<file path="src/rtl/copia_memoria_pkg.sv">
// Shared definitions for the ROM-to-RAM copy controller: FSM state encoding
// and copy direction constants.
package copia_memoria_pkg;

  typedef enum logic [3:0] {
    INICIO       = 4'b0000,
    CONFIG_END   = 4'b0001,
    LER_ROM      = 4'b0010,
    ESCREVER_RAM = 4'b0011,
    AVANCA       = 4'b0100,
    VERIF_END    = 4'b0101,
    LER_RAM      = 4'b0110,
    COMPARA      = 4'b0111,
    ENCERRAR     = 4'b1000
  } estado_t;

  localparam logic MODO_DIRETO  = 1'b0;
  localparam logic MODO_REVERSO = 1'b1;

endpackage

</file>
<file path="src/rtl/copia_memoria_endereco.sv">
// Maps the source index to the RAM destination address for direct or
// reversed copies; shared by the copy and verify passes.
module copia_memoria_endereco
  import copia_memoria_pkg::*;
#(
  parameter int unsigned ADDR_W = 5,
  parameter int unsigned DEPTH  = 32
) (
  input  logic [ADDR_W-1:0] i,
  input  logic              modo,
  output logic [ADDR_W-1:0] dst
);

  localparam logic [ADDR_W-1:0] ULTIMO = ADDR_W'(DEPTH - 1);

  assign dst = (modo == MODO_REVERSO) ? (ULTIMO - i) : i;

endmodule

</file>
<file path="src/rtl/copia_memoria_ctrl.sv">
// ROM-to-RAM copy controller with optional read-back verify pass.
// Define COPIA_VERIFICA_EN to compile in the verify states.
module copia_memoria_ctrl
  import copia_memoria_pkg::*;
#(
  parameter int unsigned DATA_W = 8,
  parameter int unsigned ADDR_W = 5,
  parameter int unsigned DEPTH  = 32
) (
  input  logic              clock,
  input  logic              reset,
  input  logic              start,
  input  logic              modo,
  output logic [ADDR_W-1:0] a_rom,
  output logic              rom_rden,
  input  logic [DATA_W-1:0] q_rom,
  output logic [ADDR_W-1:0] a_ram,
  output logic              ram_rden,
  output logic              wren,
  output logic [DATA_W-1:0] d_ram,
  input  logic [DATA_W-1:0] q_ram,
  output logic [ADDR_W-1:0] i,
  output logic              busy,
  output logic              done,
  output logic              erro,
  output logic [ADDR_W-1:0] erro_addr
);

  localparam logic [ADDR_W-1:0] ULTIMO = ADDR_W'(DEPTH - 1);

  estado_t           estado, proximo;
  logic              modo_q;
  logic [ADDR_W-1:0] i_q, a_rom_q, a_ram_q, dst;
  logic              ultimo;

  copia_memoria_endereco #(.ADDR_W(ADDR_W), .DEPTH(DEPTH)) u_endereco (
    .i    (i_q),
    .modo (modo_q),
    .dst  (dst)
  );

  assign ultimo = (i_q == ULTIMO);
  assign i      = i_q;
  assign busy   = (estado != INICIO);

  // Addresses are driven live in the states that own them and otherwise
  // replay the registered copy, so they hold their last value.
  always_comb begin
    proximo  = estado;
    a_rom    = a_rom_q;
    a_ram    = a_ram_q;
    rom_rden = 1'b0;
    ram_rden = 1'b0;
    wren     = 1'b0;
    d_ram    = '0;
    done     = 1'b0;
    case (estado)
      INICIO:       if (start) proximo = CONFIG_END;
      CONFIG_END: begin
        a_rom    = i_q;
        rom_rden = 1'b1;
        proximo  = LER_ROM;
      end
      LER_ROM:      proximo = ESCREVER_RAM;
      ESCREVER_RAM: begin
        a_ram   = dst;
        d_ram   = q_rom;
        wren    = 1'b1;
        proximo = AVANCA;
      end
      AVANCA: begin
        if (!ultimo)
          proximo = CONFIG_END;
        else
`ifdef COPIA_VERIFICA_EN
          proximo = VERIF_END;
`else
          proximo = ENCERRAR;
`endif
      end
`ifdef COPIA_VERIFICA_EN
      VERIF_END: begin
        a_rom    = i_q;
        a_ram    = dst;
        rom_rden = 1'b1;
        ram_rden = 1'b1;
        proximo  = LER_RAM;
      end
      LER_RAM:      proximo = COMPARA;
      COMPARA:      proximo = (q_ram != q_rom || ultimo) ? ENCERRAR : VERIF_END;
`endif
      ENCERRAR: begin
        done    = 1'b1;
        proximo = INICIO;
      end
      default:      proximo = INICIO;
    endcase
  end

`ifdef COPIA_VERIFICA_EN
  logic              erro_q;
  logic [ADDR_W-1:0] erro_addr_q;
  assign erro      = erro_q;
  assign erro_addr = erro_addr_q;
`else
  logic unused_q_ram;
  assign unused_q_ram = ^q_ram;
  assign erro         = 1'b0;
  assign erro_addr    = '0;
`endif

  always_ff @(posedge clock) begin
    if (reset) begin
      estado  <= INICIO;
      modo_q  <= MODO_DIRETO;
      i_q     <= '0;
      a_rom_q <= '0;
      a_ram_q <= '0;
`ifdef COPIA_VERIFICA_EN
      erro_q      <= 1'b0;
      erro_addr_q <= '0;
`endif
    end else begin
      estado  <= proximo;
      a_rom_q <= a_rom;
      a_ram_q <= a_ram;
      case (estado)
        INICIO: if (start) begin
          modo_q <= modo;
          i_q    <= '0;
`ifdef COPIA_VERIFICA_EN
          erro_q      <= 1'b0;
          erro_addr_q <= '0;
`endif
        end
        AVANCA: i_q <= ultimo ? '0 : i_q + 1'b1;
`ifdef COPIA_VERIFICA_EN
        COMPARA: begin
          if (q_ram != q_rom) begin
            erro_q      <= 1'b1;
            erro_addr_q <= dst;
          end else if (!ultimo) begin
            i_q <= i_q + 1'b1;
          end
        end
`endif
        default: ;
      endcase
    end
  end

endmodule

</file>
<file path="config.mk">
export PLATFORM = asap7
export DESIGN_NAME = copia_memoria_ctrl
export DESIGN_NICKNAME = d
export VERILOG_FILES = /design/src/rtl/copia_memoria_pkg.sv /design/src/rtl/copia_memoria_endereco.sv /design/src/rtl/copia_memoria_ctrl.sv
export SDC_FILE = /design/constraint.sdc
export NUM_CORES = 1
export LEC_CHECK = 0
export BUFFER_PORTS_ARGS = -buffer_cell BUFx4_ASAP7_75t_R
export CORE_MARGIN = 1
export CORE_UTILIZATION = 41
export CORNER = WC
export CTS_BUF_LIST = BUFx8_ASAP7_75t_R
export DETAILED_ROUTE_END_ITERATION = 6
export PLACE_DENSITY = 0.69
export SLEW_MARGIN = 20
export SYNTH_ARGS = -nofsm -noshare
export SYNTH_HDL_FRONTEND = slang
export SYNTH_SLANG_ARGS = --single-unit
</file>
<file path="constraint.sdc">
# times in ps, capacitances in fF
create_clock -name clock -period 500 [get_ports clock]
set_input_delay 125 -clock clock [delete_from_list [all_inputs] [get_ports clock]]
set_output_delay 125 -clock clock [all_outputs]
set_load 0.5 [all_outputs]
</file>
==> results.yml, run 1 <==
run_status:
  outcome: "finished clean"
grt:
  grt_use_total_pct: 6.31
  grt_max_degree: 17
  grt_pass1_wl_um: 568
  first_global_vias: 1322
  overflow: 0
drt:
  wl_m2_um: 120
  drc: 0
  drtPass1Iterations: 2
  dr_wl_m4_um: 23
  wl_per_cell_um: 1.54
  routed_wl_um: 347
  first_iter_violations: 7
  drt-vias-per-instance: 5.72
  ant_nets: 0
  vias: 1292
  wl_m3_um: 176
  highest_layer: "M5"
cts:
  cts_buffers: 3
  cts_buffer_depth: 2
  cts_tree: "built"
  ctsHoldBuffers: 0
  cts_root_buffer: "BUFx8"
  clk_pin_slew_ps: 22
  insertion_delay_ps: 63
  numClockSinks: 20
  cts-htree-levels: 1
logic_synthesis:
  synth_area_um2: 17.6
  synth_cells: 133
  yosysWarnings: 1
  synth_seq_cells: 20
  yosysSeqAreaShare_pct: 33.2
  synth.distinct_cells: 30
  ys.flop_type: "DFFHQNx1"
  avgSynthCellArea_um2: 0.132
  synthArstFlopShare_pct: 0
finish:
  drive_above_1_share_pct: 48.9
  layout_commonest_cell: "BUFx4"
  final_cell_mix: "BUFx4 (33), DFFHQNx1 (20), AND3x1 (18)"
  final_nets: 202
  syn2layout_area_growth_pct: 33.1
  diodes: 0
power:
  finalPower_w: 0.000110
  total_leakage_power_nw: 363
  peakVddDrop_mv: 1.80
  p_per_area_nw_per_um2: 4710
sta:
  fin_skew_ps: 2.16
  worstMarginPinSlew_ps: 111
  period_minus_slack_ps: 489
  max_slew_margin_pct: 65.3
  grt_setup_unrepaired: "no"
  period_share_pct: 97.9
  setup_viol: 0
  setup_tns_ps: 0
  slew_viol_final: 0
  finalHoldViolations: 0
  fmax_mhz: 2040
min_path:
  hold_path_class: "flip-flop to flip-flop"
  min_path_cells: 1
die:
  initial_core_util_pct: 43.7
  core.rowCount: 23
  dieArea_um2: 73.1
  fp.coreArea_um2: 40.2
  die_y_um: 8.55
  fp.dieW_um: 8.55
  io_pins: 54
critical_path:
  cp-end-kind: "output pin"
  start_kind: "flip-flop"
  cp_max_fo: 10
  cp_data_required_time_ps: 375
  r2r_cells: 5
  crit_arrival_ps: 364
  crit_type: "flip-flop to output pin"
place:
  dp_hpwl_um: 265
  portBuffers: 38
  place.gp.congestion: 0.468
job:
  max_cap_violations: 0
-- synthesized netlist by cell type (3+ instances only) --
| cell | number | area share, % |
|---|---|---|
| DFFHQNx1 | 20 | 33 |
| AND3x1 | 18 | 9.0 |
| AOI21x1 | 12 | 8.0 |
| BUFx2 | 11 | 4.6 |
| INVx1 | 9 | 2.2 |
| AND2x4 | 6 | 5.0 |
| AOI211x1 | 6 | 6.0 |
| AND2x2 | 5 | 2.5 |
| BUFx6f | 5 | 4.1 |
| XNOR2x2 | 5 | 4.6 |
| AND4x1 | 4 | 2.3 |
| AO21x1 | 4 | 2.0 |
| NAND2x1 | 4 | 2.0 |
| OA21x2 | 3 | 1.7 |
-- what timing repair did --
action,4_1_cts,5_1_grt
setup buffers,6,7
pin swaps,1,2
gates resized for setup,3,5
endpoints found under the setup margin,6,12
-- worst max-delay path, cell delays in order (launching register included) --
cell and delay [ps]:
DFFHQNx1 96, INVx3 18, OR4x1 76, BUFx3 54
AOI21x1 26, BUFx4f 29
-- routing by layer --
metal,GRT usage [%],up-vias
M5,3.10,0
M4,2.13,41
M7,0,-
M3,13.5,70
M2,12.0,654
M6,0,0
M1,-,527
-- state kept, by name, indices dropped and copies added, names as in the netlist --
| name | flops |
|---|---|
| a_ram_q | 5 |
| a_rom_q | 5 |
| i | 5 |
| estado | 4 |
| modo_q | 1 |
-- worst paths after layout --
check                          from               endpoint  slack, ps
max          estado[2]$_SDFFE_PP0P_               a_rom[3]         11
min           a_rom_q[4]$_SDFF_PP0_  a_rom_q[4]$_SDFF_PP0_         90
max reg2reg  estado[0]$_SDFFE_PP0P_      i[3]$_SDFFE_PP0P_        174
min reg2reg   a_rom_q[4]$_SDFF_PP0_  a_rom_q[4]$_SDFF_PP0_         90
-- power breakdown --
| group | leakage (nW) | internal, W | switching, W |
|---|---|---|---|
| Clock | 9.90 | 0.0000160 | 0.0000114 |
| Sequential | 52.3 | 0.0000422 | 0.00000266 |
| Combinational | 301 | 0.0000223 | 0.0000154 |
| Total | 363 | 0.0000805 | 0.0000294 |
-- through the flow --
stage / hold slack, ps / setup slack, ps / instance area, µm² / utilization (%) / instances
floorplan: 87.0 / 106 / 17.8 / - / 139
global placement: 89.5 / 49.4 / 21.7 / 54.0 / 210
CTS: 91.2 / 0.462 / 22.8 / 56.7 / 219
global route: 94.5 / 0.283 / 23.4 / 58.2 / 226
detailed placement: 89.6 / 42.3 / 21.7 / 54.0 / 210
finish: 89.5 / 10.7 / 23.4 / 58.2 / 226
-- logic make-up after synthesis --
family	count (synthesis)	share of synthesized area [%]
simple gates	46	26.5
compound gates	30	21.6
buf+inv	30	13.0
flops	20	33.2
xor+xnor	6	5.47
other cells	1	0.249
-- cell type report --
class                      count  area (µm²)
clock buffer                   3       0.525
fill                         208        16.8
inverter                      13       0.671
multi-input combinational     82        9.48
sequential                    20        5.83
tap                           46        1.34
tie                            7       0.306
timing repair buffer          55        5.25
Note: power is estimated with default switching activity, not from simulation.
==> run 2, diff against run 1 <==
--- a/config.mk
+++ b/config.mk
@@ -11,7 +11,7 @@
 export CORNER = WC
 export CTS_BUF_LIST = BUFx8_ASAP7_75t_R
 export DETAILED_ROUTE_END_ITERATION = 6
-export PLACE_DENSITY = 0.69
+export PLACE_DENSITY_LB_ADDON = 0.15
 export SLEW_MARGIN = 20
 export SYNTH_ARGS = -nofsm -noshare
 export SYNTH_HDL_FRONTEND = slang
==> run 2 against run 1 <==
Compared with the run above:
- global-route usage about the same
- clock power is essentially flat
- critical path type unchanged
- first-iteration DRC count grew 100%
- via count fell by 1.9%
- worst hold slack improved by 0.83 ps
- power decreased by 0.33%
- non-clock buffer count shrank 1
- register-to-register slack lost 2 ps
- combinational power is 1% lower
- final area shrank 0.50%
- wire length shrank 2.3%
==> results.yml, run 2 (synthesis results as in run 1) <==
run_status:
  outcome: "finished clean"
power:
  p_clk_share_pct: 25.0
  switchingPower_w: 0.0000293
  intPower_w: 0.0000803
  finalPower_w: 0.000110
  pwr-share-seq_pct: 40.9
  sw_frac_of_total_pct: 26.6
  comb_power_share_pct: 34.2
  total_leakage_power_nw: 360
  p_per_area_nw_per_um2: 4720
  peakVddDrop_mv: 1.93
cts:
  cts_tree: "built"
  insertion_delay_ps: 63
  numClockSinks: 20
  cts-htree-levels: 1
  cts_buffers: 3
  cts_root_buffer: "BUFx8"
  cts_buffer_depth: 2
  clk_pin_slew_ps: 22
die:
  die_y_um: 8.55
  initial_core_util_pct: 43.7
  fp.dieW_um: 8.55
  fp.coreArea_um2: 40.2
  dieArea_um2: 73.1
  core.rowCount: 23
  io_pins: 54
sta:
  fmax_mhz: 2040
  fin_skew_ps: 1.96
  period_share_pct: 98.0
  worstMarginPinSlew_ps: 113
  slew_viol_final: 0
  setup_tns_ps: 0
  max_slew_margin_pct: 64.8
  finalHoldViolations: 0
  grt_setup_unrepaired: "no"
  setup_viol: 0
  period_minus_slack_ps: 490
finish:
  drive_above_1_share_pct: 48.6
  stdcell_count: 225
  syn2layout_area_growth_pct: 32.4
  post-route-util_pct: 57.9
  diodes: 0
  layout_commonest_cell: "BUFx4"
  final_nets: 201
  final_cell_mix: "BUFx4 (35), DFFHQNx1 (20), AND3x1 (18)"
min_path:
  min_path_cells: 1
  hold_path_class: "flip-flop to flip-flop"
critical_path:
  start_kind: "flip-flop"
  slowest_delay_ps: 96
  critPathSlowestCell: "DFFHQNx1"
  cp_data_required_time_ps: 375
  crit_arrival_ps: 365
  crit_type: "flip-flop to output pin"
  rrSetupSlack_ps: 172
  worstPathCellList: "INVx3 -> OR4x1 -> INVx4 -> AND2x4 -> AOI21x1 -> BUFx4"
  cp-end-kind: "output pin"
  cp_max_fo: 6
  r2r_cells: 5
drt:
  wl_per_cell_um: 1.51
  ant_nets: 0
  drc: 0
  drtPass1Iterations: 4
  routed_wl_um: 339
  drt-vias-per-instance: 5.64
  vias: 1268
  first_iter_violations: 14
place:
  dp_hpwl_um: 269
  place.gp.congestion: 0.471
  place_inst: 211
  portBuffers: 38
job:
  max_cap_violations: 0
grt:
  overflow: 0
  grt_pass1_wl_um: 571
  grt_use_total_pct: 6.27
  first_global_vias: 1291
  grt_max_degree: 17
==> run 2: changes by cell type in the layout (fill, tap and decap cells not counted), sizes merged <==
cell	change
BUF	-1
==> run 2: layout make-up <==
cell class                 count  area (µm²)
fill                         223        17.0
multi-input combinational     82        9.48
timing repair buffer          54        5.13
tie                            7       0.306
tap                           46        1.34
clock buffer                   3       0.525
sequential                    20        5.83
inverter                      13       0.671
==> run 2: power by group through the flow <==
stage               sequential [W]  clock (W)  combinational (W)
detailed placement       0.0000464          0          0.0000348
finish                   0.0000449  0.0000275          0.0000376
global placement         0.0000462          0          0.0000345
global route             0.0000451  0.0000290          0.0000396
floorplan                0.0000452          0          0.0000267
CTS                      0.0000451  0.0000279          0.0000356
==> run 2: metal layers <==
layer	global-route usage [%]	vias up	share of wire, %	routed length (µm)
M2	12.9	636	37	124
M6	0	0	0	0
M3	12.2	72	48	162
M1	-	525	-	-
M7	0	-	0	0
M4	2.66	35	8.0	27
M5	3.04	0	7.4	25
==> run 2: metrics by stage <==
step / cell area (µm²) / hold WS (ps) / setup slack [ps]
2_1_floorplan: 17.8 / 87.0 / 106
3_3_place_gp: 21.8 / 89.4 / 51.2
3_5_place_dp: 21.8 / 89.8 / 51.2
4_1_cts: 22.8 / 91.3 / 4.67
5_1_grt: 23.3 / 95.3 / 0.0881
6_report: 23.3 / 90.4 / 10.1
==> run 2: path summary, 6_finish.rpt <==
check,startpoint,end
worst max register to register,estado[1]$_SDFFE_PP0P_,i[3]$_SDFFE_PP0P_
worst min register to register,a_rom_q[2]$_SDFF_PP0_,a_rom_q[2]$_SDFF_PP0_
worst max-delay path,estado[2]$_SDFFE_PP0P_,a_rom[3]
worst min-delay path,a_rom_q[2]$_SDFF_PP0_,a_rom_q[2]$_SDFF_PP0_
==> run 2: repair_timing <==
action / in CTS / in global routing
setup buffers: 5 / 6
hold buffers: 0 / 0
gates resized for setup: 2 / 3
setup endpoints to repair: 10 / 7
pin swaps: 1 / 1
==> run 2: worst max-delay path: cells and delay by family (launching register included) <==
kind,cells,cell delay (ps)
buffers and inverters,3,86
flip-flops,1,96
AND/OR/NAND/NOR,2,106
AO/OA/AOI/OAI,1,12
==> run 3, diff against run 2 <==
--- a/config.mk
+++ b/config.mk
@@ -5,12 +5,12 @@
 export SDC_FILE = /design/constraint.sdc
 export NUM_CORES = 1
 export LEC_CHECK = 0
-export BUFFER_PORTS_ARGS = -buffer_cell BUFx4_ASAP7_75t_R
 export CORE_MARGIN = 1
 export CORE_UTILIZATION = 41
 export CORNER = WC
 export CTS_BUF_LIST = BUFx8_ASAP7_75t_R
 export DETAILED_ROUTE_END_ITERATION = 6
+export DONT_BUFFER_PORTS = 1
 export PLACE_DENSITY_LB_ADDON = 0.15
 export SLEW_MARGIN = 20
 export SYNTH_ARGS = -nofsm -noshare
==> run 3 against run 2 <==
Compared with the run above:
- sequential power barely moved
- critical path depth shrank 2
- largest cell class unchanged
- flip-flop and latch count is the same
- cell count decreased by 21%
- clock skew about the same
- largest power group unchanged
==> results.yml, run 3 (synthesis results as in run 1) <==
run_status:
  outcome: "finished clean"
power:
  p_clk_share_pct: 28.4
  comb_power_share_pct: 25.4
  pwr-share-seq_pct: 46.3
  total_leakage_power_nw: 226
  p_per_area_nw_per_um2: 5220
  intPower_w: 0.0000700
  switchingPower_w: 0.0000266
  peakVddDrop_mv: 1.56
  sw_frac_of_total_pct: 27.4
die:
  die_y_um: 8.55
  dieArea_um2: 73.1
  io_pins: 54
  initial_core_util_pct: 43.7
  core.rowCount: 23
  fp.coreArea_um2: 40.2
  fp.dieW_um: 8.55
place:
  dp_hpwl_um: 261
  place_inst: 172
  portBuffers: 0
  postPlaceCellArea_um2: 17.9
  place.gp.congestion: 0.484
cts:
  cts_tree: "built"
  ctsHoldBuffers: 0
  numClockSinks: 20
  cts_buffers: 3
  cts_root_buffer: "BUFx8"
  ctsResizeCount: 0
  insertion_delay_ps: 63
  clk_pin_slew_ps: 22
  cts_buffer_depth: 2
  cts-htree-levels: 1
grt:
  overflow: 0
  first_global_vias: 1106
  grt_max_degree: 17
  grt_pass1_wl_um: 523
  grt_use_total_pct: 5.91
critical_path:
  crit_arrival_ps: 357
  cp-end-kind: "output pin"
  crit_type: "flip-flop to output pin"
  cp_max_fo: 16
  cp_data_required_time_ps: 375
  start_kind: "flip-flop"
job:
  max_cap_violations: 0
finish:
  diodes: 0
  finalInstanceArea_um2: 18.5
  syn2layout_area_growth_pct: 5.39
  post-route-util_pct: 46.1
  final_nets: 153
  layout_commonest_cell: "DFFHQNx1"
  stdcell_count: 177
  drive_above_1_share_pct: 29.8
  final_cell_mix: "DFFHQNx1 (20), AND3x1 (18), AOI21x1 (12)"
drt:
  drt-vias-per-instance: 6.21
  dr_wl_m4_um: 33
  drtPass1Iterations: 3
  first_iter_violations: 5
  ant_nets: 0
  vias: 1100
  wl_per_cell_um: 1.84
  wl_m2_um: 113
  wl_m3_um: 153
  routed_wl_um: 326
  drc: 0
sta:
  grt_setup_unrepaired: "no"
  period_minus_slack_ps: 482
  worstMarginPinSlew_ps: 108
  fin_skew_ps: 1.93
  setup_viol: 0
  setup_tns_ps: 0
  fmax_mhz: 2070
  slew_viol_final: 0
  max_slew_margin_pct: 66.4
  period_share_pct: 96.5
  finalHoldViolations: 0
  holdWs_ps: 48.3
min_path:
  hold_path_class: "primary input to flip-flop"
## run 3: changes by cell type in the layout (fill, tap and decap cells not counted), sizes merged
cell  change
BUF      -48
## run 3: final timing paths
| path | from | to | slack, ps | cells after the start |
|---|---|---|---|---|
| hold / removal | reset | i[4]$_SDFFE_PP0P_ | 48 | 1 |
| setup / recovery | estado[2]$_SDFFE_PP0P_ | a_ram[3] | 18 | 4 |
| setup reg to reg | estado[2]$_SDFFE_PP0P_ | a_ram_q[3]$_SDFF_PP0_ | 165 | 5 |
| hold reg to reg | a_rom_q[4]$_SDFF_PP0_ | a_rom_q[4]$_SDFF_PP0_ | 90 | 1 |
## run 3: repair_timing
action	CTS	global route
hold endpoints to repair	0	0
setup buffers	0	2
setup endpoints to repair	0	5
## run 3: metal layers
| layer | GRT usage, % | part of all wire (%) | vias up |
|---|---|---|---|
| M1 | - | - | 429 |
| M2 | 11.3 | 35 | 560 |
| M3 | 11.9 | 47 | 73 |
| M4 | 3.01 | 10 | 38 |
| M5 | 2.67 | 8.0 | 0 |
| M6 | 0 | 0 | 0 |
| M7 | 0 | 0 | - |
## run 3: cell type report
type,instances,area [µm²]
Sequential cell,20,5.83
Multi-Input combinational cell,82,9.42
Timing Repair Buffer,6,0.437
Inverter,13,0.671
Tie cell,7,0.306
Tap cell,46,1.34
Clock buffer,3,0.525
Fill cell,224,21.7
## run 3: worst max-delay path, cell delays in order (launching register included)
cell,delay [ps]
DFFHQNx1,90
BUFx2,53
AND2x2,72
AND3x1,57
AOI21x1,21
## run 3: power by group through the flow
stage / clock network (W) / logic, W / registers (W)
after floorplan: 0 / 0.0000267 / 0.0000452
after global placement: 0 / 0.0000245 / 0.0000459
after detailed placement: 0 / 0.0000249 / 0.0000460
after CTS: 0.0000279 / 0.0000249 / 0.0000448
after global routing: 0.0000290 / 0.0000261 / 0.0000450
final: 0.0000275 / 0.0000246 / 0.0000448
## run 3: metrics by stage
stage / total power (W) / worst slack [ps]
global placement: 0.0000704 / 82.7
finish: 0.0000968 / 17.7
floorplan: 0.0000719 / 106
global route: 0.000100 / 1.81
CTS: 0.0000976 / 3.36
detailed placement: 0.0000709 / 74.6
